This run uses the ASAP7 PDK with modified .lib files. The gates' delay, capacitance and power values were changed, so the results differ from those of the original ASAP7. The other PDK files (.lef, .gds, wire RC) are unchanged.

--- config.mk ---
export PLATFORM = asap7
export DESIGN_NAME = mem_arbiter_flat
export DESIGN_NICKNAME = d
export VERILOG_FILES = /design/src/rtl/mem_arb_pkg.sv /design/src/rtl/mem_arbiter_if.sv /design/src/rtl/arb_pick.sv /design/src/rtl/mem_arbiter.sv /design/src/flat_wrapper.sv
export SDC_FILE = /design/constraint.sdc
export NUM_CORES = 1
export LEC_CHECK = 0
export ABC_AREA = 1
export BUFFER_PORTS_ARGS = -buffer_cell BUFx2_ASAP7_75t_R
export CAP_MARGIN = 20
export CORE_MARGIN = 2
export CORE_UTILIZATION = 55
export CORNER = WC
export CTS_CLUSTER_DIAMETER = 40
export DETAILED_ROUTE_END_ITERATION = 16
export GPL_TIMING_DRIVEN = 0
export PLACE_DENSITY = 0.87
export SLEW_MARGIN = 10
export SYNTH_ARGS = -nofsm -noshare
export SYNTH_HDL_FRONTEND = slang
export SYNTH_SLANG_ARGS = --single-unit
export WC_NLDM_LIB_FILES = /design/modified/asap7sc7p5t_AO_RVT_SS_nldm_211120.lib /design/modified/asap7sc7p5t_INVBUF_RVT_SS_nldm_220122.lib /design/modified/asap7sc7p5t_OA_RVT_SS_nldm_211120.lib /design/modified/asap7sc7p5t_SIMPLE_RVT_SS_nldm_211120.lib /design/modified/asap7sc7p5t_SEQ_RVT_SS_nldm_220123.lib
--- constraint.sdc ---
# times in ps, capacitances in fF
create_clock -name clock -period 781 [get_ports clock]
set_clock_uncertainty 20 [all_clocks]
set_input_delay 156.2 -clock clock [delete_from_list [all_inputs] [get_ports clock]]
set_output_delay 156.2 -clock clock [all_outputs]
set_load 2 [all_outputs]
--- src/rtl/mem_arb_pkg.sv ---
// Shared constants for the unified-memory arbiter: FSM state codes and requester ids.
// Also provides the id-to-done-vector helper used by the top.
package mem_arb_pkg;

    typedef logic [1:0] arb_state_t;
    typedef logic [1:0] arb_id_t;

    localparam arb_state_t S_IDLE  = 2'd0;
    localparam arb_state_t S_ISSUE = 2'd1;
    localparam arb_state_t S_WAIT  = 2'd2;
    localparam arb_state_t S_RESP  = 2'd3;

    localparam arb_id_t ID_NONE = 2'd0;
    localparam arb_id_t ID_LD   = 2'd1;
    localparam arb_id_t ID_FE   = 2'd2;
    localparam arb_id_t ID_DT   = 2'd3;

    // Bit 0 = loader, bit 1 = fetch, bit 2 = data.
    function automatic logic [2:0] id_onehot(input arb_id_t id);
        logic [2:0] v;
        case (id)
            ID_LD:   v = 3'b001;
            ID_FE:   v = 3'b010;
            ID_DT:   v = 3'b100;
            default: v = 3'b000;
        endcase
        return v;
    endfunction

endpackage

--- src/rtl/mem_arbiter_if.sv ---
// Bundle of requester handshakes and memory-side strobes around mem_arbiter.
// The slave modport is the arbiter's view; master is the core/memory side.
interface mem_arbiter_if #(
    parameter int DATA_W = 32,
    parameter int ADDR_W = 12
);
    logic              ld_req, fe_req, dt_req;
    logic              ld_we, fe_we, dt_we;
    logic [ADDR_W-1:0] ld_addr, fe_addr, dt_addr;
    logic [DATA_W-1:0] ld_wdata, fe_wdata, dt_wdata;
    logic              ld_done, fe_done, dt_done;
    logic [DATA_W-1:0] rdata;
    logic [1:0]        grant_id;
    logic              busy;
    logic              mem_en, mem_we;
    logic [ADDR_W-1:0] mem_addr;
    logic [DATA_W-1:0] mem_wdata;
    logic [DATA_W-1:0] mem_rdata;

    modport slave (
        input  ld_req, fe_req, dt_req, ld_we, fe_we, dt_we,
        input  ld_addr, fe_addr, dt_addr, ld_wdata, fe_wdata, dt_wdata,
        input  mem_rdata,
        output ld_done, fe_done, dt_done, rdata, grant_id, busy,
        output mem_en, mem_we, mem_addr, mem_wdata
    );

    modport master (
        output ld_req, fe_req, dt_req, ld_we, fe_we, dt_we,
        output ld_addr, fe_addr, dt_addr, ld_wdata, fe_wdata, dt_wdata,
        output mem_rdata,
        input  ld_done, fe_done, dt_done, rdata, grant_id, busy,
        input  mem_en, mem_we, mem_addr, mem_wdata
    );
endinterface

--- src/rtl/arb_pick.sv ---
// Winner selection: loader has absolute priority, fetch/data alternate
// based on which of them was granted last.
module arb_pick
    import mem_arb_pkg::*;
(
    input  logic    ld_req,
    input  logic    fe_req,
    input  logic    dt_req,
    input  arb_id_t rr_last,
    output arb_id_t winner
);

    // Combinational priority / round-robin decision.
    always_comb begin
        winner = ID_NONE;
        if (ld_req) begin
            winner = ID_LD;
        end else if (fe_req && dt_req) begin
            winner = (rr_last == ID_FE) ? ID_DT : ID_FE;
        end else if (fe_req) begin
            winner = ID_FE;
        end else if (dt_req) begin
            winner = ID_DT;
        end else begin
            winner = ID_NONE;
        end
    end

endmodule

--- src/rtl/mem_arbiter.sv ---
// Single-transaction arbiter for the shared 4096x32 unified memory.
// Sequences IDLE -> ISSUE -> (WAIT) -> RESP against a fixed-latency array.
module mem_arbiter
    import mem_arb_pkg::*;
#(
    parameter int DATA_W  = 32,
    parameter int ADDR_W  = 12,
    parameter int MEM_LAT = 2
) (
    input  logic          clock,
    input  logic          reset_n,
    mem_arbiter_if.slave  bus
);

    localparam int CNT_W = (MEM_LAT > 1) ? $clog2(MEM_LAT) : 1;

    arb_state_t        state_q, state_d;
    arb_id_t           owner_q, owner_d;
    arb_id_t           rr_last_q, rr_last_d;
    logic              we_q, we_d;
    logic [ADDR_W-1:0] addr_q, addr_d;
    logic [DATA_W-1:0] wdata_q, wdata_d;
    logic [DATA_W-1:0] rdata_q, rdata_d;
    logic [CNT_W-1:0]  cnt_q, cnt_d;
    logic [2:0]        done_q, done_d;
    logic              busy_q, busy_d;
    logic              mem_en_q, mem_en_d;
    logic              mem_we_q, mem_we_d;

    arb_id_t           winner_s;
    logic              sel_we_s;
    logic [ADDR_W-1:0] sel_addr_s;
    logic [DATA_W-1:0] sel_wdata_s;

    arb_pick u_pick (
        .ld_req  (bus.ld_req),
        .fe_req  (bus.fe_req),
        .dt_req  (bus.dt_req),
        .rr_last (rr_last_q),
        .winner  (winner_s)
    );

    // Route the winning requester's command fields.
    always_comb begin
        sel_we_s    = 1'b0;
        sel_addr_s  = {ADDR_W{1'b0}};
        sel_wdata_s = {DATA_W{1'b0}};
        case (winner_s)
            ID_LD: begin
                sel_we_s = bus.ld_we; sel_addr_s = bus.ld_addr; sel_wdata_s = bus.ld_wdata;
            end
            ID_FE: begin
                sel_we_s = bus.fe_we; sel_addr_s = bus.fe_addr; sel_wdata_s = bus.fe_wdata;
            end
            ID_DT: begin
                sel_we_s = bus.dt_we; sel_addr_s = bus.dt_addr; sel_wdata_s = bus.dt_wdata;
            end
            default: begin
                sel_we_s = 1'b0; sel_addr_s = {ADDR_W{1'b0}}; sel_wdata_s = {DATA_W{1'b0}};
            end
        endcase
    end

    // Next-state logic; strobes and done are computed one cycle ahead so every output is a flop.
    always_comb begin
        state_d   = state_q;
        owner_d   = owner_q;
        rr_last_d = rr_last_q;
        we_d      = we_q;
        addr_d    = addr_q;
        wdata_d   = wdata_q;
        rdata_d   = rdata_q;
        cnt_d     = cnt_q;
        busy_d    = busy_q;
        done_d    = 3'b000;
        mem_en_d  = 1'b0;
        mem_we_d  = 1'b0;
        case (state_q)
            S_IDLE: begin
                if (winner_s != ID_NONE) begin
                    state_d  = S_ISSUE;
                    owner_d  = winner_s;
                    we_d     = sel_we_s;
                    addr_d   = sel_addr_s;
                    wdata_d  = sel_wdata_s;
                    busy_d   = 1'b1;
                    mem_en_d = 1'b1;
                    mem_we_d = sel_we_s;
                    // Loader grants must not disturb the fetch/data rotation.
                    rr_last_d = (winner_s == ID_LD) ? rr_last_q : winner_s;
                end else begin
                    state_d = S_IDLE;
                end
            end
            S_ISSUE: begin
                if (we_q) begin
                    state_d = S_RESP;
                    done_d  = id_onehot(owner_q);
                end else begin
                    state_d = S_WAIT;
                    cnt_d   = CNT_W'(MEM_LAT - 1);
                end
            end
            S_WAIT: begin
                if (cnt_q == {CNT_W{1'b0}}) begin
                    state_d = S_RESP;
                    rdata_d = bus.mem_rdata;
                    done_d  = id_onehot(owner_q);
                end else begin
                    cnt_d = cnt_q - {{(CNT_W-1){1'b0}}, 1'b1};
                end
            end
            S_RESP: begin
                state_d = S_IDLE;
                owner_d = ID_NONE;
                busy_d  = 1'b0;
            end
            default: begin
                state_d = S_IDLE;
                owner_d = ID_NONE;
                busy_d  = 1'b0;
            end
        endcase
    end

    // State and output registers; reset abandons any in-flight transaction.
    always_ff @(posedge clock or negedge reset_n) begin
        if (!reset_n) begin
            state_q   <= S_IDLE;
            owner_q   <= ID_NONE;
            rr_last_q <= ID_DT;
            we_q      <= 1'b0;
            addr_q    <= {ADDR_W{1'b0}};
            wdata_q   <= {DATA_W{1'b0}};
            rdata_q   <= {DATA_W{1'b0}};
            cnt_q     <= {CNT_W{1'b0}};
            done_q    <= 3'b000;
            busy_q    <= 1'b0;
            mem_en_q  <= 1'b0;
            mem_we_q  <= 1'b0;
        end else begin
            state_q   <= state_d;
            owner_q   <= owner_d;
            rr_last_q <= rr_last_d;
            we_q      <= we_d;
            addr_q    <= addr_d;
            wdata_q   <= wdata_d;
            rdata_q   <= rdata_d;
            cnt_q     <= cnt_d;
            done_q    <= done_d;
            busy_q    <= busy_d;
            mem_en_q  <= mem_en_d;
            mem_we_q  <= mem_we_d;
        end
    end

    assign bus.ld_done   = done_q[0];
    assign bus.fe_done   = done_q[1];
    assign bus.dt_done   = done_q[2];
    assign bus.rdata     = rdata_q;
    assign bus.grant_id  = owner_q;
    assign bus.busy      = busy_q;
    assign bus.mem_en    = mem_en_q;
    assign bus.mem_we    = mem_we_q;
    assign bus.mem_addr  = addr_q;
    assign bus.mem_wdata = wdata_q;

endmodule

--- src/flat_wrapper.sv ---
// flat-port wrapper written by rule: the top's interface ports become plain ports
module mem_arbiter_flat import mem_arb_pkg::*;
#(
    parameter int DATA_W  = 32,
    parameter int ADDR_W  = 12,
    parameter int MEM_LAT = 2
)
  (clock, reset_n, bus_ld_req, bus_fe_req, bus_dt_req, bus_ld_we, bus_fe_we, bus_dt_we, bus_ld_addr, bus_fe_addr, bus_dt_addr, bus_ld_wdata, bus_fe_wdata, bus_dt_wdata, bus_mem_rdata, bus_ld_done, bus_fe_done, bus_dt_done, bus_rdata, bus_grant_id, bus_busy, bus_mem_en, bus_mem_we, bus_mem_addr, bus_mem_wdata);
  mem_arbiter_if #(.DATA_W(DATA_W), .ADDR_W(ADDR_W)) bus_i ();
  input  logic clock;
  input  logic reset_n;
  input wire logic [$bits(bus_i.ld_req)-1:0] bus_ld_req;
  input wire logic [$bits(bus_i.fe_req)-1:0] bus_fe_req;
  input wire logic [$bits(bus_i.dt_req)-1:0] bus_dt_req;
  input wire logic [$bits(bus_i.ld_we)-1:0] bus_ld_we;
  input wire logic [$bits(bus_i.fe_we)-1:0] bus_fe_we;
  input wire logic [$bits(bus_i.dt_we)-1:0] bus_dt_we;
  input wire logic [$bits(bus_i.ld_addr)-1:0] bus_ld_addr;
  input wire logic [$bits(bus_i.fe_addr)-1:0] bus_fe_addr;
  input wire logic [$bits(bus_i.dt_addr)-1:0] bus_dt_addr;
  input wire logic [$bits(bus_i.ld_wdata)-1:0] bus_ld_wdata;
  input wire logic [$bits(bus_i.fe_wdata)-1:0] bus_fe_wdata;
  input wire logic [$bits(bus_i.dt_wdata)-1:0] bus_dt_wdata;
  input wire logic [$bits(bus_i.mem_rdata)-1:0] bus_mem_rdata;
  output wire logic [$bits(bus_i.ld_done)-1:0] bus_ld_done;
  output wire logic [$bits(bus_i.fe_done)-1:0] bus_fe_done;
  output wire logic [$bits(bus_i.dt_done)-1:0] bus_dt_done;
  output wire logic [$bits(bus_i.rdata)-1:0] bus_rdata;
  output wire logic [$bits(bus_i.grant_id)-1:0] bus_grant_id;
  output wire logic [$bits(bus_i.busy)-1:0] bus_busy;
  output wire logic [$bits(bus_i.mem_en)-1:0] bus_mem_en;
  output wire logic [$bits(bus_i.mem_we)-1:0] bus_mem_we;
  output wire logic [$bits(bus_i.mem_addr)-1:0] bus_mem_addr;
  output wire logic [$bits(bus_i.mem_wdata)-1:0] bus_mem_wdata;
  assign bus_i.ld_req = bus_ld_req;
  assign bus_i.fe_req = bus_fe_req;
  assign bus_i.dt_req = bus_dt_req;
  assign bus_i.ld_we = bus_ld_we;
  assign bus_i.fe_we = bus_fe_we;
  assign bus_i.dt_we = bus_dt_we;
  assign bus_i.ld_addr = bus_ld_addr;
  assign bus_i.fe_addr = bus_fe_addr;
  assign bus_i.dt_addr = bus_dt_addr;
  assign bus_i.ld_wdata = bus_ld_wdata;
  assign bus_i.fe_wdata = bus_fe_wdata;
  assign bus_i.dt_wdata = bus_dt_wdata;
  assign bus_i.mem_rdata = bus_mem_rdata;
  assign bus_ld_done = bus_i.ld_done;
  assign bus_fe_done = bus_i.fe_done;
  assign bus_dt_done = bus_i.dt_done;
  assign bus_rdata = bus_i.rdata;
  assign bus_grant_id = bus_i.grant_id;
  assign bus_busy = bus_i.busy;
  assign bus_mem_en = bus_i.mem_en;
  assign bus_mem_we = bus_i.mem_we;
  assign bus_mem_addr = bus_i.mem_addr;
  assign bus_mem_wdata = bus_i.mem_wdata;
  mem_arbiter #(.DATA_W(DATA_W), .ADDR_W(ADDR_W), .MEM_LAT(MEM_LAT)) u_core (.clock(clock), .reset_n(reset_n), .bus(bus_i));
endmodule
--- asap7_excerpts/config.mk ---
# From asap7/config.mk (excerpt)
# A value set with ?= is a default, which the design's own settings replace.
export DONT_USE_CELLS          = *x1p*_ASAP7* *xp*_ASAP7*
export DONT_USE_CELLS          += SDF* ICG*
export IO_PLACER_H             ?= M4
export IO_PLACER_V             ?= M5
export MIN_ROUTING_LAYER       ?= M2
export MIN_CLK_ROUTING_LAYER   ?= M4
export MAX_ROUTING_LAYER       ?= M7
--- asap7_excerpts/tech.lef ---
# From asap7/lef/asap7_tech_1x_201209.lef (excerpt)
LAYER M2
  TYPE ROUTING ;
  DIRECTION HORIZONTAL ;
  WIDTH 0.018 ;
  PITCH 0.045 0.036 ;
END M2
LAYER M3
  TYPE ROUTING ;
  DIRECTION VERTICAL ;
  PITCH 0.036 ;
  WIDTH 0.018 ;
END M3
LAYER M4
  TYPE ROUTING ;
  DIRECTION HORIZONTAL ;
  PITCH 0.048 ;
  WIDTH 0.024 ;
END M4
LAYER M5
  TYPE ROUTING ;
  DIRECTION VERTICAL ;
  PITCH 0.048 ;
  WIDTH 0.024 ;
END M5
LAYER M6
  TYPE ROUTING ;
  DIRECTION HORIZONTAL ;
  PITCH 0.064 ;
  WIDTH 0.032 ;
END M6
LAYER M7
  TYPE ROUTING ;
  DIRECTION VERTICAL ;
  PITCH 0.064 ;
  WIDTH 0.032 ;
  TYPE ROUTING ;
  DIRECTION VERTICAL ;
END M7
# From asap7/lef/asap7sc7p5t_28_R_1x_220121a.lef (excerpt)
SITE asap7sc7p5t
  CLASS CORE ;
  SIZE 0.054 BY 0.270 ;
END asap7sc7p5t
--- asap7_excerpts/setRC.tcl ---
# From asap7/setRC.tcl (excerpt)
# Resistance in kohm and capacitance in fF, per um of wire. Final timing uses extracted values instead.
set_layer_rc -layer M2 -resistance 4.62311E-02 -capacitance 1.84542E-01
set_layer_rc -layer M3 -resistance 3.63251E-02 -capacitance 1.53955E-01
set_layer_rc -layer M4 -resistance 2.03083E-02 -capacitance 1.89434E-01
set_layer_rc -layer M5 -resistance 1.93005E-02 -capacitance 1.71593E-01
set_layer_rc -layer M6 -resistance 1.18619E-02 -capacitance 1.76146E-01
set_layer_rc -layer M7 -resistance 1.25311E-02 -capacitance 1.47030E-01
set_wire_rc -signal -resistance 3.23151E-02 -capacitance 1.73323E-01
set_wire_rc -clock -resistance 5.13971E-02 -capacitance 1.44549E-01
--- asap7_excerpts/modified/cells.lib ---
/* modified .lib (not the original values) */
/* Excerpt of the modified library that the flow read. It holds, for a selection of cell families,
   the type with the most instances after synthesis (run 1). Some cells of the worst setup path
   after layout (run 1) are included. Some of that path's arcs have their delay table, with only the
   index points near the path's slews and loads. Further tables are examples, with their first few
   index points only. Units and nominal conditions, the same in each file, are given once. Other
   cells, attributes and tables are omitted. */
/* /design/modified/asap7sc7p5t_AO_RVT_SS_nldm_211120.lib (modified) */
library (asap7sc7p5t_AO_RVT_SS_nldm_211120) {
  delay_model : table_lookup;
  capacitive_load_unit (1,ff);
  leakage_power_unit : "1pW";
  time_unit : "1ps";
  voltage_unit : "1V";
  input_threshold_pct_fall : 50;
  input_threshold_pct_rise : 50;
  nom_voltage : 0.63;
  output_threshold_pct_fall : 50;
  output_threshold_pct_rise : 50;
  slew_lower_threshold_pct_fall : 10;
  slew_lower_threshold_pct_rise : 10;
  slew_upper_threshold_pct_fall : 90;
  slew_upper_threshold_pct_rise : 90;
  lu_table_template (delay_template_7x7_x1) {
    variable_1 : input_net_transition;
    variable_2 : total_output_net_capacitance;
  }
  cell (AO21x1_ASAP7_75t_R) {
    area : 0.08748;
    leakage_power () {
      value : 2425.27;
    }
    pin (Y) {
      direction : output;
      function : "(A1 * A2) + (B)";
      timing () {
        related_pin : "A1";
        timing_sense : positive_unate;
        timing_type : combinational;
        cell_rise (delay_template_7x7_x1) {
          index_1 ("5, 10, 20");
          index_2 ("0.72, 1.44");
          values ( \
            "14.2276, 17.2552", \
            "14.9557, 17.985", \
            "16.3639, 19.3735" \
          );
        }
      }
    }
    pin (A1) {
      direction : input;
      capacitance : 0.637987;
      rise_capacitance : 0.637987;
      fall_capacitance : 0.628754;
    }
    pin (A2) {
      direction : input;
      capacitance : 0.655032;
      rise_capacitance : 0.654737;
      fall_capacitance : 0.655032;
    }
    pin (B) {
      direction : input;
      capacitance : 0.656135;
      rise_capacitance : 0.651423;
      fall_capacitance : 0.656135;
    }
  }
}
/* /design/modified/asap7sc7p5t_INVBUF_RVT_SS_nldm_220122.lib (modified) */
library (asap7sc7p5t_INVBUF_RVT_SS_nldm_211120) {
  lu_table_template (delay_template_7x7_x1) {
    variable_1 : input_net_transition;
    variable_2 : total_output_net_capacitance;
  }
  power_lut_template (power_template_7x7_x1) {
    variable_1 : input_transition_time;
    variable_2 : total_output_net_capacitance;
  }
  cell (BUFx2_ASAP7_75t_R) {
    area : 0.0729;
    leakage_power () {
      value : 1659.59;
    }
    pin (Y) {
      direction : output;
      function : "A";
      timing () {
        related_pin : "A";
        timing_sense : positive_unate;
        timing_type : combinational;
        cell_rise (delay_template_7x7_x1) {
          index_1 ("5, 10, 20");
          index_2 ("1.44, 2.88");
          values ( \
            "16.5968, 20.1993", \
            "17.8869, 21.5054", \
            "20.33, 23.9159" \
          );
        }
      }
    }
    pin (A) {
      direction : input;
      capacitance : 0.673645;
      rise_capacitance : 0.673645;
      fall_capacitance : 0.673479;
    }
  }
  cell (INVx1_ASAP7_75t_R) {
    area : 0.04374;
    leakage_power () {
      value : 770.802;
    }
    pin (Y) {
      direction : output;
      function : "!A";
      timing () {
        related_pin : "A";
        timing_sense : negative_unate;
        timing_type : combinational;
        cell_rise (delay_template_7x7_x1) {
          index_1 ("40, 80");
          index_2 ("1.44, 2.88");
          values ( \
            "13.6814, 18.822", \
            "18.3608, 25.4612" \
          );
        }
      }
      internal_power () {
        related_pin : "A";
        rise_power (power_template_7x7_x1) {
          index_1 ("5, 10");
          index_2 ("0.72, 1.44, 2.88");
          values ( \
            "0.0824554, 0.0837283, 0.0846332", \
            "0.0800983, 0.0819127, 0.0829793" \
          );
        }
      }
    }
    pin (A) {
      direction : input;
      capacitance : 0.636643;
      rise_capacitance : 0.636643;
      fall_capacitance : 0.635923;
    }
  }
}
/* /design/modified/asap7sc7p5t_SIMPLE_RVT_SS_nldm_211120.lib (modified) */
library (asap7sc7p5t_SIMPLE_RVT_SS_nldm_211120) {
  lu_table_template (delay_template_7x7_x1) {
    variable_1 : input_net_transition;
    variable_2 : total_output_net_capacitance;
  }
  power_lut_template (power_template_7x7_x1) {
    variable_1 : input_transition_time;
    variable_2 : total_output_net_capacitance;
  }
  cell (AND3x1_ASAP7_75t_R) {
    area : 0.08748;
    leakage_power () {
      value : 1688.74;
    }
    pin (Y) {
      direction : output;
      function : "(A * B * C)";
      timing () {
        related_pin : "A";
        timing_sense : positive_unate;
        timing_type : combinational;
        cell_rise (delay_template_7x7_x1) {
          index_1 ("5, 10, 20");
          index_2 ("0.72, 1.44, 2.88");
          values ( \
            "24.2722, 28.6877, 36.3479", \
            "25.1885, 29.5779, 37.26", \
            "27.2886, 31.691, 39.3676" \
          );
        }
      }
    }
    pin (A) {
      direction : input;
      capacitance : 0.559641;
      rise_capacitance : 0.557987;
      fall_capacitance : 0.559641;
    }
    pin (B) {
      direction : input;
      capacitance : 0.521356;
      rise_capacitance : 0.521356;
      fall_capacitance : 0.512024;
    }
    pin (C) {
      direction : input;
      capacitance : 0.52055;
      rise_capacitance : 0.52055;
      fall_capacitance : 0.509415;
    }
  }
  cell (NAND2x1_ASAP7_75t_R) {
    area : 0.08748;
    leakage_power () {
      value : 1591.04;
    }
    pin (Y) {
      direction : output;
      function : "(!A) + (!B)";
      timing () {
        related_pin : "A";
        timing_sense : negative_unate;
        timing_type : combinational;
        cell_rise (delay_template_7x7_x1) {
          index_1 ("5, 10, 20");
          index_2 ("0.72, 1.44, 2.88");
          values ( \
            "7.85002, 10.3392, 15.2125", \
            "8.71229, 11.2228, 16.1164", \
            "10.5675, 13.0628, 17.9566" \
          );
        }
      }
      internal_power () {
        related_pin : "B";
        rise_power (power_template_7x7_x1) {
          index_1 ("5, 10");
          index_2 ("0.72, 1.44, 2.88");
          values ( \
            "0.145544, 0.150096, 0.153408", \
            "0.139566, 0.145267, 0.149215" \
          );
        }
      }
    }
    pin (A) {
      direction : input;
      capacitance : 0.795413;
      rise_capacitance : 0.795413;
      fall_capacitance : 0.767481;
    }
    pin (B) {
      direction : input;
      capacitance : 0.795022;
      rise_capacitance : 0.794943;
      fall_capacitance : 0.795022;
    }
  }
  cell (NOR2x1_ASAP7_75t_R) {
    area : 0.08748;
    leakage_power () {
      value : 2028.8;
    }
    pin (Y) {
      direction : output;
      function : "(!A * !B)";
      timing () {
        related_pin : "A";
        timing_sense : negative_unate;
        timing_type : combinational;
        cell_rise (delay_template_7x7_x1) {
          index_1 ("5, 10");
          index_2 ("0.72, 1.44, 2.88");
          values ( \
            "8.92461, 11.9007, 17.7878", \
            "9.96915, 12.9673, 18.8787" \
          );
        }
      }
    }
    pin (A) {
      direction : input;
      capacitance : 1.15645;
      rise_capacitance : 1.1231;
      fall_capacitance : 1.15645;
    }
    pin (B) {
      direction : input;
      capacitance : 1.17545;
      rise_capacitance : 1.17545;
      fall_capacitance : 1.17334;
    }
  }
  cell (OR3x1_ASAP7_75t_R) {
    area : 0.08748;
    leakage_power () {
      value : 1946.82;
    }
    pin (Y) {
      direction : output;
      function : "(A) + (B) + (C)";
      timing () {
        related_pin : "A";
        timing_sense : positive_unate;
        timing_type : combinational;
        cell_rise (delay_template_7x7_x1) {
          index_1 ("5, 10");
          index_2 ("0.72, 1.44, 2.88");
          values ( \
            "16.7482, 20.9911, 29.1214", \
            "18.2665, 22.5303, 30.6989" \
          );
        }
      }
    }
    pin (A) {
      direction : input;
      capacitance : 0.538195;
      rise_capacitance : 0.538195;
      fall_capacitance : 0.53747;
    }
    pin (B) {
      direction : input;
      capacitance : 0.500685;
      rise_capacitance : 0.494223;
      fall_capacitance : 0.500685;
    }
    pin (C) {
      direction : input;
      capacitance : 0.501196;
      rise_capacitance : 0.49244;
      fall_capacitance : 0.501196;
    }
  }
  cell (TIEHIx1_ASAP7_75t_R) {
    area : 0.04374;
    leakage_power () {
      value : 1.24137;
    }
    pin (H) {
      direction : output;
      function : "1";
    }
  }
}
/* /design/modified/asap7sc7p5t_SEQ_RVT_SS_nldm_220123.lib (modified) */
library (asap7sc7p5t_SEQ_RVT_SS_nldm_220123) {
  lu_table_template (delay_template_7x7) {
    variable_1 : input_net_transition;
    variable_2 : total_output_net_capacitance;
  }
  power_lut_template (passive_power_template_7x1) {
    variable_1 : input_transition_time;
  }
  cell (DFFASRHQNx1_ASAP7_75t_R) {
    area : 0.37908;
    leakage_power () {
      value : 4925.4;
    }
    pin (QN) {
      direction : output;
      function : "IQN";
      timing () {
        related_pin : "CLK";
        timing_sense : non_unate;
        timing_type : rising_edge;
        cell_fall (delay_template_7x7) {
          index_1 ("20, 40");
          index_2 ("0.72, 1.44, 2.88");
          values ( \
            "60.1153, 66.6608, 76.6031", \
            "64.949, 71.4938, 81.4429" \
          );
        }
      }
    }
    pin (CLK) {
      direction : input;
      capacitance : 0.455681;
      rise_capacitance : 0.455681;
      fall_capacitance : 0.455066;
      internal_power () {
        when : "(!D * !RESETN * !SETN * !QN)";
        rise_power (passive_power_template_7x1) {
          index_1 ("5, 10");
          values ( \
            "0.248354, 0.246514" \
          );
        }
      }
    }
    pin (D) {
      direction : input;
      capacitance : 0.554202;
      rise_capacitance : 0.554202;
      fall_capacitance : 0.547778;
    }
    pin (RESETN) {
      direction : input;
      capacitance : 0.739226;
      rise_capacitance : 0.739226;
      fall_capacitance : 0.736119;
    }
    pin (SETN) {
      direction : input;
      capacitance : 1.07773;
      rise_capacitance : 1.07773;
      fall_capacitance : 1.0772;
    }
    ff (IQN,IQNN) {
      clear : "!SETN";
      clocked_on : "CLK";
      next_state : "!D";
      preset : "!RESETN";
    }
  }
}
# results with the modified .lib
=== After elaboration in Yosys (flattened, before gate mapping) ===
Index checks and enable logic that the tools add are counted.

* Bits of input ports: 172
* Output and inout port bits: 84
* Word-level logic and storage cells: 65
* Bits in registers: 90

* Reduce and logical (&&, ||, !) cells: 10
* Bitwise gates (word level): 2
* Mux-type cells: 27
* Equality and inequality tests: 13
* $add $sub $neg: 1

{| class="wikitable"
|+ Operators with widths
! operator !! count
|-
| one-hot mux 32 bit (3 select lines) || 1
|-
| one-hot mux 12 bit (3 select lines) || 1
|-
| equality test 2 bit (second input constant) || 7
|-
| 2-to-1 mux 2 bit || 6
|-
| 2-to-1 mux 1 bit || 10
|-
| one-hot mux 3 bit (3 select lines) || 1
|-
| one-hot mux 2 bit (4 select lines) || 1
|-
| AND reduction 2 bit || 4
|-
| equality test 2 x 1 -> 1 bit (second input constant) || 3
|-
| 2-to-1 mux 3 bit || 2
|-
| one-hot mux 3 bit (2 select lines) || 1
|-
| nonzero test 2 bit || 3
|-
| != test 2 bit (second input constant) || 2
|-
| one-hot mux 1 bit (2 select lines) || 2
|-
| one-hot mux 2 bit (2 select lines) || 1
|-
| one-hot mux 1 bit (3 select lines) || 1
|-
| AND reduction 3 bit || 1
|-
| zero test 2 bit || 1
|-
| != test 2 x 1 -> 1 bit (second input constant) || 1
|-
| NOT 1 bit || 2
|-
| logical AND 1 bit || 1
|-
| subtractor 1 bit (second input constant) || 1
|}

=== Depth between registers and ports, before layout ===
Gate-level depths: netlist (run 1).

* Depth in word-level cells: 8
* Mapped depth: 11
* Depth with buffers taken out: 9

=== By module ===
A second synthesis (run 1) with hierarchy kept.

* Cell total of the unflattened synthesis: 653
* Area, all modules: 98.867 um2

{| class="wikitable"
|+ Modules (own cells, without submodules)
! module !! seq. area each (um2) !! area each (um2) !! cells an instance !! instances
|-
| mem_arbiter || 34.117 || 98.313 || 646 || 1
|-
| arb_pick || 0.000 || 0.554 || 7 || 1
|}

=== Worst setup path before layout (run 1) ===
No wires, ideal clock.

* Path type: input port to flip-flop
* From: input port bus_ld_req
* To: register u_core.addr_q[0] (netlist: u_core.bus.mem_addr[0])
* Stages on the path: 7
* Setup time: 21.8 ps
* Data arrival time: 293.4 ps
* Setup slack: 445.9 ps
* Required time: 739.2 ps
* Path through: BUFx6f -> AOI21x1 -> BUFx6f -> NAND3x1 -> NAND3x1 -> NAND2x1 -> INVx2

* Cells in the longest elaborated chain, start to end: 3
* Elaborated cells on any way between the ends: 7
* Those cells by class: eq/ne (3); mux (2); reduce/logical (2)

{| class="wikitable"
|+ Ends and longest elaborated chain
! element !! line !! RTL
|-
| start, declared || flat_wrapper.sv:12 || <nowiki>input wire logic [$bits(bus_i.ld_req)-1:0] bus_ld_req;</nowiki>
|-
| 2-to-1 mux 2 bit (*) || arb_pick.sv:16 || <nowiki>if (ld_req) begin</nowiki>
|-
| equality test 2 bit, or another cell as far along || mem_arbiter.sv:48 || <nowiki>case (winner_s)</nowiki>
|-
| one-hot mux 12 bit (3 select lines) / AND reduction 2 bit (equally long branches) || n/a ||
|-
| end signal, assigned || mem_arbiter.sv:133 || <nowiki>addr_q <= {ADDR_W{1'b0}};</nowiki>
|-
| end signal, assigned || mem_arbiter.sv:146 || <nowiki>addr_q <= addr_d;</nowiki>
|-
| end, declared || mem_arbiter.sv:21 || <nowiki>logic [ADDR_W-1:0] addr_q, addr_d;</nowiki>
|}

Mark *: on every way between the ends. The rest lies on a longest branch, timed or not.
A chain may end at the register's enable or synchronous reset.

=== Final worst setup path (run 1) ===
* From: register u_core.owner_q[1] (netlist: u_core.bus.grant_id[1])
* To: output port bus_grant_id[1]

{| class="wikitable"
|+ RTL lines
! element !! line !! RTL
|-
| start, declared || mem_arbiter.sv:18 || <nowiki>arb_id_t owner_q, owner_d;</nowiki>
|-
| start signal, assigned || mem_arbiter.sv:143 || <nowiki>owner_q <= owner_d;</nowiki>
|-
| end, declared || flat_wrapper.sv:29 || <nowiki>output wire logic [$bits(bus_i.grant_id)-1:0] bus_grant_id;</nowiki>
|}

No word-level cell between the ends.

=== Cells and area after synthesis (run 1), for the excerpt's cell types ===
{| class="wikitable"
|+ Cells by type
! cell type !! count !! total area (um2)
|-
| NAND2x1 || 194 || 16.971
|-
| INVx1 || 149 || 6.517
|-
| DFFASRHQNx1 || 90 || 34.117
|-
| AO21x1 || 36 || 3.149
|-
| AND3x1 || 32 || 2.799
|-
| BUFx2 || 32 || 2.333
|-
| NOR2x1 || 4 || 0.350
|-
| OR3x1 || 2 || 0.175
|-
| TIEHIx1 || 1 || 0.044
|-
| other types (8) || 195 || 26.317
|-
| total || 735 || 92.773
|}

=== Cell delays on the worst setup path of the routed design (run 1) ===
With extracted wires. A load is pins plus wire; the timer also models wire resistance, so a delay can differ from the table's value at that load.

* Path type: flip-flop to output port
* Clock arrival at the launching flip-flop: 65.4 ps

{| class="wikitable"
|+ Arcs
! cell type !! timing arc !! edge in and out !! input wire delay (ps) !! input slew (ps) !! fanout !! output load (fF) !! cell delay (ps) !! arrival at the output (ps)
|-
| DFFASRHQNx1 || CLK -> QN || rise -> fall || 0.0 || 29.6 || 3 || 2.79 || 78.3 || 143.7
|-
| INVx1 || A -> Y || fall -> rise || 0.1 || 41.6 || 2 || 1.56 || 14.3 || 158.0
|-
| BUFx2 || A -> Y || rise -> rise || 0.1 || 16.9 || 1 || 2.60 || 22.2 || 180.3
|}

* Data arrival time: 181.0 ps
* Required time: 604.8 ps
* Setup slack: 423.8 ps

# results with the modified .lib
==> results of run 1 <==
[routing by layer]
metal  routed length, um  track usage (%)  vias up  share of wire, %
M1                     -                -     2812                 -
M2                   801            20.37     3687                34
M3                   997            17.59      499                42
M4                   345            5.295      148                15
M5                   233            5.718        0               9.8
M6                     0                0        0                 0
M7                     0                0        -                 0
[where the power goes]
part	total [mW]	internal, mW	switching (mW)
logic	0.389	0.163	0.225
registers	0.248	0.218	0.0294
clock network	0.0728	0.0308	0.0420
[layout make-up]
cell class,instances,area (sq um)
buffer,42,3.499
clock buffer,11,1.298
clock inverter,5,0.4666
fill,854,43.36
inverter,190,8.908
multi-input combinational,412,46.20
sequential,90,34.12
tap,94,2.741
tie,90,3.937
timing repair buffer,257,19.25
[stage by stage]
step	std cells	area (sq um)	worst slack, ps	hold WS, ps
final	1191	120.4	423.8	35.95
after global routing	1191	120.4	415.7	37.41
after CTS	1191	120.4	420.5	35.90
after detailed placement	1175	118.7	397.3	33.53
after global placement	1173	118.0	359.7	30.78
after floorplan	824	96.67	445.9	29.26
[worst max-delay path by stage]
stage                                             startpoint                                    to  slack, ps
final                     u_core.bus.grant_id[1]$_DFFE_PN0P_                       bus_grant_id[1]        424
after global routing      u_core.bus.grant_id[1]$_DFFE_PN0P_                       bus_grant_id[1]        416
after CTS                 u_core.bus.grant_id[1]$_DFFE_PN0P_                       bus_grant_id[1]        420
after detailed placement                          bus_ld_req  u_core.bus.mem_wdata[18]$_DFFE_PN0P_        397
after global placement                               reset_n       u_core.rr_last_q[0]$_DFFE_PN1P_        360
after floorplan                                   bus_ld_req    u_core.bus.mem_addr[0]$_DFFE_PN0P_        446
[cell usage in the layout, fill, tap and decap left out]
| cell type | n |
|---|---|
| NAND3x1 | 136 |
| OR3x1 | 2 |
| NAND2x1 | 194 |
| AO21x1 | 36 |
| AO22x1 | 1 |
| OR2x2 | 1 |
| INVx1 | 150 |
| BUFx6f | 5 |
| TIEHIx1 | 90 |
| BUFx12f | 1 |
| INVx2 | 41 |
| DFFASRHQNx1 | 90 |
| BUFx16f | 2 |
| NOR2x1 | 4 |
| AND3x1 | 32 |
| BUFx2 | 286 |
| AOI21x1 | 5 |
| INVx5 | 1 |
| BUFx4 | 9 |
| BUFx4f | 1 |
| NAND2x2 | 1 |
| BUFx3 | 6 |
| INVx4 | 1 |
| INVx6 | 2 |
[critical path: stages, from the launching register on]
cell	delay [ps]
DFFASRHQNx1	78
INVx1	14
BUFx2	22
[sequential cells by signal, indices dropped and copies added, names as in the netlist]
| signal | flops |
|---|---|
| u_core.state_q | 2 |
| u_core.bus.busy | 1 |
| u_core.bus.grant_id | 2 |
| u_core.done_q | 3 |
| u_core.bus.mem_we | 1 |
| u_core.we_q | 1 |
| u_core.bus.mem_en | 1 |
| u_core.rr_last_q | 2 |
| u_core.bus.mem_wdata | 32 |
| u_core.cnt_q | 1 |
| u_core.bus.mem_addr | 12 |
| u_core.bus.rdata | 32 |
[cell families (layout without fill, tap and decap cells)]
logic type	count (synthesis)	in the layout	synth area share, %
buf+inv	232	505	13.37
flops	90	90	36.78
other cells	1	90	0.04715
simple gates	370	370	45.64
compound gates	42	42	4.165
==> results.sh, run 1 <==
export IMPL_status="finished, final reports clean"
export IMPL_die_y_um=16.99
export IMPL_utilization_pct=73.52
export IMPL_crit_required_ps=605
export IMPL_clk_latency_ps=67
export IMPL_diodes=0
export IMPL_synthFlopType="DFFASRHQNx1"
export IMPL_dp_hpwl_um=1959
export IMPL_rrSetupSlack_ps=496
export IMPL_rr_worst_depth=11
export IMPL_root_buffer="BUFx4"
export IMPL_cts_buffer_depth=2
export IMPL_cts_resized=0
export IMPL_firstDrtPassIters=4
export IMPL_p_total_mw=0.7094
export IMPL_vias=7146
export IMPL_synth_distinct_cells=17
export IMPL_die_w_um=16.99
export IMPL_startpoint_type="flip-flop"
export IMPL_p_per_area_nw_per_um2=5892
export IMPL_post_cts_repair_setup_buffers=0
export IMPL_wl_per_cell_um=1.996
export IMPL_hold_end="u_core.rr_last_q[1]$_DFFE_PN1P_"
export IMPL_cts_sinks=90
export IMPL_cts_tree="done"
export IMPL_ys_seq_area_share_pct=36.78
export IMPL_holdCritPathClass="reg -> reg"
export IMPL_setup_viol=0
export IMPL_drc_errors=0
export IMPL_synth_area_leader_cell="DFFASRHQNx1"
export IMPL_routed_wl_um=2377
export IMPL_grt_overflow_total=0
export IMPL_initial_core_util_pct=56.65
export IMPL_worst_pin_slew_ps=129.8
export IMPL_setup_tns_ps=0
export IMPL_post_synth_top_count_cell="NAND2x1"
export IMPL_synthToLayoutAreaGrowth_pct=29.80
export IMPL_rr_startpoint="u_core.state_q[0]$_DFFE_PN0P_"
export IMPL_grt_pass1_vias=6717
export IMPL_drv_slew=0
export IMPL_viasPerCell=6.000
export IMPL_io_pins=256
export IMPL_min_path_cells=1
export IMPL_peakVddDrop_mv=2.105
export IMPL_ys_top_cells_by_count="NAND2x1 (194), INVx1 (149), NAND3x1 (136)"
export IMPL_portBuffers=255
export IMPL_ys_ff_latch=90
export IMPL_slew_headroom_pct=59.44
export IMPL_syn_cell_area_sq_um=92.77
export IMPL_htree_num_levels=3
export IMPL_cts_buffers=9
export IMPL_cellLeakagePower_nw=1167
export IMPL_yosys_warnings=1
export IMPL_finalHoldViolCount=0
export IMPL_yosys_top_cells_area="DFFASRHQNx1 (37%), NAND3x1 (24%), NAND2x1 (18%), INVx1 (7.0%), AO21x1 (3.4%)"
export IMPL_synth_top_area_share_pct=36.78
export IMPL_die_area_sq_um=288.6
export IMPL_dr_first_iter_drc_count=121
export IMPL_synth_cells=735
export IMPL_drive_gt1_share_pct=32.54
export IMPL_fmax_mhz=2800
export IMPL_gp_congestion=0.5710
export IMPL_crit_arrival_ps=181
export IMPL_grt_usage_pct=9.868
export IMPL_clk_pin_slew_worst_paths_ps=30
export IMPL_rsz0062_at_grt="false"
export IMPL_ctsHoldBuffers=0
export IMPL_cap_violations=0
export IMPL_core_area_sq_um=163.8
export IMPL_grt_max_degree=38
export IMPL_r2r_end="u_core.bus.mem_wdata[3]$_DFFE_PN0P_"
export IMPL_min_period_ps=357.2
export IMPL_critPathKind="reg -> out"
export IMPL_ant_nets=0
export IMPL_grt_pass1_wl_um=3571
export IMPL_async_flop_share_pct=100.0
export IMPL_min_from="u_core.rr_last_q[1]$_DFFE_PN1P_"
export IMPL_fin_crit_sh_pct=45.73
export IMPL_rows=47
export IMPL_path_max_fanout=3
export IMPL_cp_end_kind="output pin"
export IMPL_nets=1264
export IMPL_avgSynthCellArea_sq_um=0.1262
Note: power is estimated with default switching activity, not from simulation.
==> run 2, diff against run 1 <==
- CORE_UTILIZATION: 55 -> 52
- PLACE_DENSITY: 0.87 -> 0.83
- clock period: 781 -> 355 ps (I/O delays scaled with it)
# results with the modified .lib
==> results.sh, run 2 (synthesis results as in run 1) <==
export IMPL_p_int_mw=0.8879
export IMPL_portBuffers=255
export IMPL_ant_nets=0
export IMPL_holdCritPathClass="in -> async"
export IMPL_cp_end_kind="flip-flop"
export IMPL_grt_overflow_total=0
export IMPL_nFillCells=950
export IMPL_cellLeakagePower_nw=1162
export IMPL_htree_num_levels=3
export IMPL_cpMostUsedCell="NAND2x1"
export IMPL_nets=1265
export IMPL_p_clk_share_pct=8.9
export IMPL_layout_area_seq_sq_um=34.12
export IMPL_p_per_area_nw_per_um2=12760
export IMPL_dr_first_iter_drc_count=142
export IMPL_grt_max_degree=35
export IMPL_p_switching_mw=0.6450
export IMPL_dpl_cell_count=1177
export IMPL_firstDrtPassIters=4
export IMPL_path_cells="NAND2x1, INVx1, NAND2x1, INVx2, BUFx3, BUFx3, NAND2x1, INVx1, NAND3x1, NAND2x1, INVx2"
export IMPL_status="finished, final reports clean"
export IMPL_seqPwrFrac_pct=35.5
export IMPL_die_w_um=17.36
export IMPL_rows=48
export IMPL_rrSetupSlack_ps=73
export IMPL_finalInstanceArea_sq_um=120.2
export IMPL_cts_tree="done"
export IMPL_crit_arrival_ps=307
export IMPL_worst_path_max_delay_cell="DFFASRHQNx1"
export IMPL_critPathKind="reg -> reg"
export IMPL_utilization_pct=69.83
export IMPL_dp_hpwl_um=1954
export IMPL_drive_gt1_share_pct=32.54
export IMPL_fmax_mhz=3543
export IMPL_setup_tns_ps=0
export IMPL_final_common_cell="BUFx2"
export IMPL_startpoint_type="flip-flop"
export IMPL_cts_buffers=9
export IMPL_die_area_sq_um=301.2
export IMPL_clk_latency_ps=66
export IMPL_multi_input_area_sq_um=46.20
export IMPL_grt_usage_pct=9.410
export IMPL_drv_slew=0
export IMPL_cpPeakStageDelay_ps=85
export IMPL_final_cells=1193
export IMPL_cts_sinks=90
export IMPL_place_ws_ps=59.91
export IMPL_clk_pin_slew_worst_paths_ps=30
export IMPL_peakVddDrop_mv=3.940
export IMPL_finalHoldViolCount=0
export IMPL_cts_buffer_depth=2
export IMPL_crit_family="buffers and inverters"
export IMPL_vias=7083
export IMPL_slew_headroom_pct=60.82
export IMPL_worst_pin_slew_ps=125.4
export IMPL_cap_violations=0
export IMPL_root_buffer="BUFx4"
export IMPL_crit_required_ps=380
export IMPL_diodes=0
export IMPL_setup_viol=0
export IMPL_cts_resized=0
export IMPL_drc_errors=0
export IMPL_synthToLayoutAreaGrowth_pct=29.58
export IMPL_die_y_um=17.36
export IMPL_wl_per_cell_um=1.976
export IMPL_fin_crit_sh_pct=79.51
export IMPL_rsz0062_at_grt="false"
export IMPL_p_total_mw=1.534
export IMPL_setup_ws_ps=72.72
export IMPL_gp_congestion=0.5776
export IMPL_final_cell_mix="BUFx2 (287), NAND2x1 (194), INVx1 (150)"
export IMPL_viasPerCell=5.937
export IMPL_initial_core_util_pct=53.89
export IMPL_core_area_sq_um=172.2
export IMPL_placed_area_sq_um=118.7
export IMPL_io_pins=256
export IMPL_min_period_ps=282.3
export IMPL_grt_pass1_vias=6767
export IMPL_comb_power_share_pct=55.6
export IMPL_grt_pass1_wl_um=3582
export IMPL_swShare_pct=42.04
export IMPL_path_max_fanout=10
export IMPL_path_buf_inv=6
export IMPL_holdWs_ps=5.779
export IMPL_routed_wl_um=2357
run 2: cell types whose count changed in the layout (fill, tap and decap cells not counted):
| cell | change |
|---|---|
| INVx6 | -1 |
| INVx3 | +1 |
| INVx4 | +1 |
| BUFx12f | -1 |
| BUFx4f | -1 |
| BUFx2 | +1 |
run 2: cell type report:
type	instances	area share [%]
multi-input combinational	412	38.44
sequential	90	28.38
timing repair buffer	258	16.07
inverter	190	7.411
tie	90	3.275
buffer	42	2.911
tap	96	2.329
clock buffer	9	0.7641
clock inverter	6	0.4245
run 2: power by group through the flow:
stage / clock [mW] / sequential [mW] / combinational [mW]
6_report: 0.137 / 0.545 / 0.853
2_1_floorplan: 0 / 0.543 / 0.603
3_5_place_dp: 0 / 0.550 / 0.859
5_1_grt: 0.146 / 0.551 / 0.903
3_3_place_gp: 0 / 0.550 / 0.848
4_1_cts: 0.139 / 0.545 / 0.862
run 2: timing repair:
action	CTS	global route
hold buffers	1	0
setup buffers	0	0
endpoints found under the hold margin	23	0
run 2: path summary, 6_finish.rpt:
kind / start / cells past startpoint / endpoint
max: u_core.state_q[0]$_DFFE_PN0P_ / 11 / u_core.bus.mem_addr[10]$_DFFE_PN0P_
min: reset_n / 2 / u_core.bus.rdata[13]$_DFFE_PN0P_
max reg2reg: u_core.state_q[0]$_DFFE_PN0P_ / 11 / u_core.bus.mem_addr[10]$_DFFE_PN0P_
min reg2reg: u_core.rr_last_q[1]$_DFFE_PN1P_ / 1 / u_core.rr_last_q[1]$_DFFE_PN1P_
max in group asynchronous: reset_n / 3 / u_core.rr_last_q[0]$_DFFE_PN1P_
min in group clock: bus_fe_wdata[2] / 5 / u_core.bus.mem_wdata[2]$_DFFE_PN0P_
run 2: per-layer routing:
metal / up-vias / wire [um] / global-route usage, %
M1: 2813 / - / -
M2: 3614 / 796 / 19.07
M3: 494 / 956 / 16.11
M4: 158 / 359 / 5.746
M5: 4 / 244 / 6.054
M6: 0 / 0 / 0
M7: - / 0 / 0
==> run 3, diff against run 2 <==
- clock period: 355 -> 265 ps (I/O delays scaled with it)
# results with the modified .lib
==> results.sh, run 3 (synthesis results as in run 1) <==
export IMPL_core_area_sq_um=172.2
export IMPL_cpPeakStageDelay_ps=75
export IMPL_die_w_um=17.36
export IMPL_rows=48
export IMPL_grt_usage_pct=11.22
export IMPL_viasPerCell=6.000
export IMPL_min_period_ps=257.8
export IMPL_wl_per_cell_um=2.080
export IMPL_dr_first_iter_drc_count=176
export IMPL_grt_pass1_vias=8063
export IMPL_die_area_sq_um=301.2
export IMPL_dp_hpwl_um=1954
export IMPL_grt_overflow_total=0
export IMPL_holdCritPathClass="in -> reg"
export IMPL_vias=8184
export IMPL_crit_arrival_ps=282
export IMPL_drv_slew=0
export IMPL_worst_path_max_delay_cell="DFFASRHQNx1"
export IMPL_initial_core_util_pct=53.89
export IMPL_path_cells="NAND2x1, INVx1, NAND2x1, INVx2, BUFx3, NAND2x1, INVx1, NAND3x1, NAND2x1, INVx2"
export IMPL_ant_nets=0
export IMPL_die_y_um=17.36
export IMPL_cts_buffer_depth=2
export IMPL_cts_tree="done"
export IMPL_cpMostUsedCell="NAND2x1"
export IMPL_crit_required_ps=289
export IMPL_cts_buffers=9
export IMPL_p_total_mw=2.142
export IMPL_slew_headroom_pct=60.47
export IMPL_crit_family="flip-flops"
export IMPL_htree_num_levels=3
export IMPL_diodes=0
export IMPL_cellLeakagePower_nw=1310
export IMPL_startpoint_type="flip-flop"
export IMPL_path_max_fanout=19
export IMPL_peakVddDrop_mv=5.313
export IMPL_clk_pin_slew_worst_paths_ps=31
export IMPL_routed_wl_um=2837
export IMPL_clk_latency_ps=66
export IMPL_status="finished, final reports clean"
export IMPL_fmax_mhz=3879
export IMPL_cp_end_kind="flip-flop"
export IMPL_rsz0062_at_grt="false"
export IMPL_wl_m3_um=1356
export IMPL_io_pins=256
export IMPL_gp_congestion=0.5776
export IMPL_nets=1436
export IMPL_synthToLayoutAreaGrowth_pct=43.28
export IMPL_cts_sinks=90
export IMPL_cap_violations=0
export IMPL_path_buf_inv=5
export IMPL_grt_pass1_wl_um=4309
export IMPL_p_per_area_nw_per_um2=16110
export IMPL_final_common_cell="BUFx2"
export IMPL_firstDrtPassIters=4
export IMPL_final_cell_mix="BUFx2 (447), NAND2x1 (193), INVx1 (150)"
export IMPL_m2_length_um=858
export IMPL_fin_crit_sh_pct=97.29
export IMPL_holdWs_ps=5.423
export IMPL_worst_pin_slew_ps=126.5
export IMPL_portBuffers=255
export IMPL_critPathKind="reg -> reg"
export IMPL_setup_viol=0
export IMPL_grt_max_degree=35
export IMPL_routed_wl_m4_um=416
export IMPL_drc_errors=0
export IMPL_finalHoldViolCount=0
export IMPL_top_layer_used="M5"
export IMPL_root_buffer="BUFx4"
export IMPL_drive_gt1_share_pct=41.72
run 3: final timing paths:
kind	from	endpoint	slack [ps]	cells past startpoint
max reg2reg	u_core.state_q[0]$_DFFE_PN0P_	u_core.bus.mem_wdata[19]$_DFFE_PN0P_	7	10
min	bus_dt_req	u_core.bus.mem_wdata[13]$_DFFE_PN0P_	5	6
min in group asynchronous	reset_n	u_core.bus.rdata[11]$_DFFE_PN0P_	13	4
max	u_core.state_q[0]$_DFFE_PN0P_	u_core.bus.mem_wdata[19]$_DFFE_PN0P_	7	10
min reg2reg	u_core.rr_last_q[1]$_DFFE_PN1P_	u_core.rr_last_q[1]$_DFFE_PN1P_	33	1
max in group asynchronous	reset_n	u_core.bus.mem_wdata[15]$_DFFE_PN0P_	149	4
run 3: through the flow:
step	utilization [%]	setup TNS, ps	setup WS (ps)	cells	cell area [sq um]
global placement	68.57	-525.7	-54.90	1175	118.1
floorplan	-	0	8.470	824	96.67
detailed placement	68.95	-430.5	-12.37	1177	118.7
CTS	77.05	0	0.2583	1363	132.6
finish	77.21	0	7.180	1364	132.9
global route	77.21	0	0.3806	1364	132.9
run 3: per-layer routing:
| layer | GRT usage [%] | vias up |
|---|---|---|
| M1 | - | 3155 |
| M2 | 21.57 | 4164 |
| M3 | 22.63 | 689 |
| M4 | 5.655 | 176 |
| M5 | 5.134 | 0 |
| M6 | 0 | 0 |
| M7 | 0 | - |
run 3: cell type report:
type / instances / area (sq um)
Multi-Input combinational cell: 412 / 46.26
Fill cell: 796 / 39.23
Sequential cell: 90 / 34.12
Timing Repair Buffer: 430 / 31.87
Inverter: 190 / 8.908
Tie cell: 90 / 3.937
Buffer: 41 / 3.601
Tap cell: 96 / 2.799
Clock buffer: 9 / 0.9185
Clock inverter: 6 / 0.5103
run 3: where the power goes:
part / total [mW] / internal (mW) / switching, mW
Combinational: 1.23 / 0.523 / 0.704
Sequential: 0.730 / 0.643 / 0.0864
Clock: 0.184 / 0.0665 / 0.117
run 3: tightest hold or removal path, cell delays in order:
cell,delay [ps]
BUFx2,16
NAND2x2,13
NAND3x1,11
NAND3x1,7
NAND2x1,6
INVx1,4
run 3: repair_timing:
item / in CTS / in global routing
endpoints found under the hold margin: 101 / 0
setup buffers: 3 / 1
resized for setup: 3 / 10
hold buffers: 169 / 0
endpoints found under the setup margin: 11 / 61
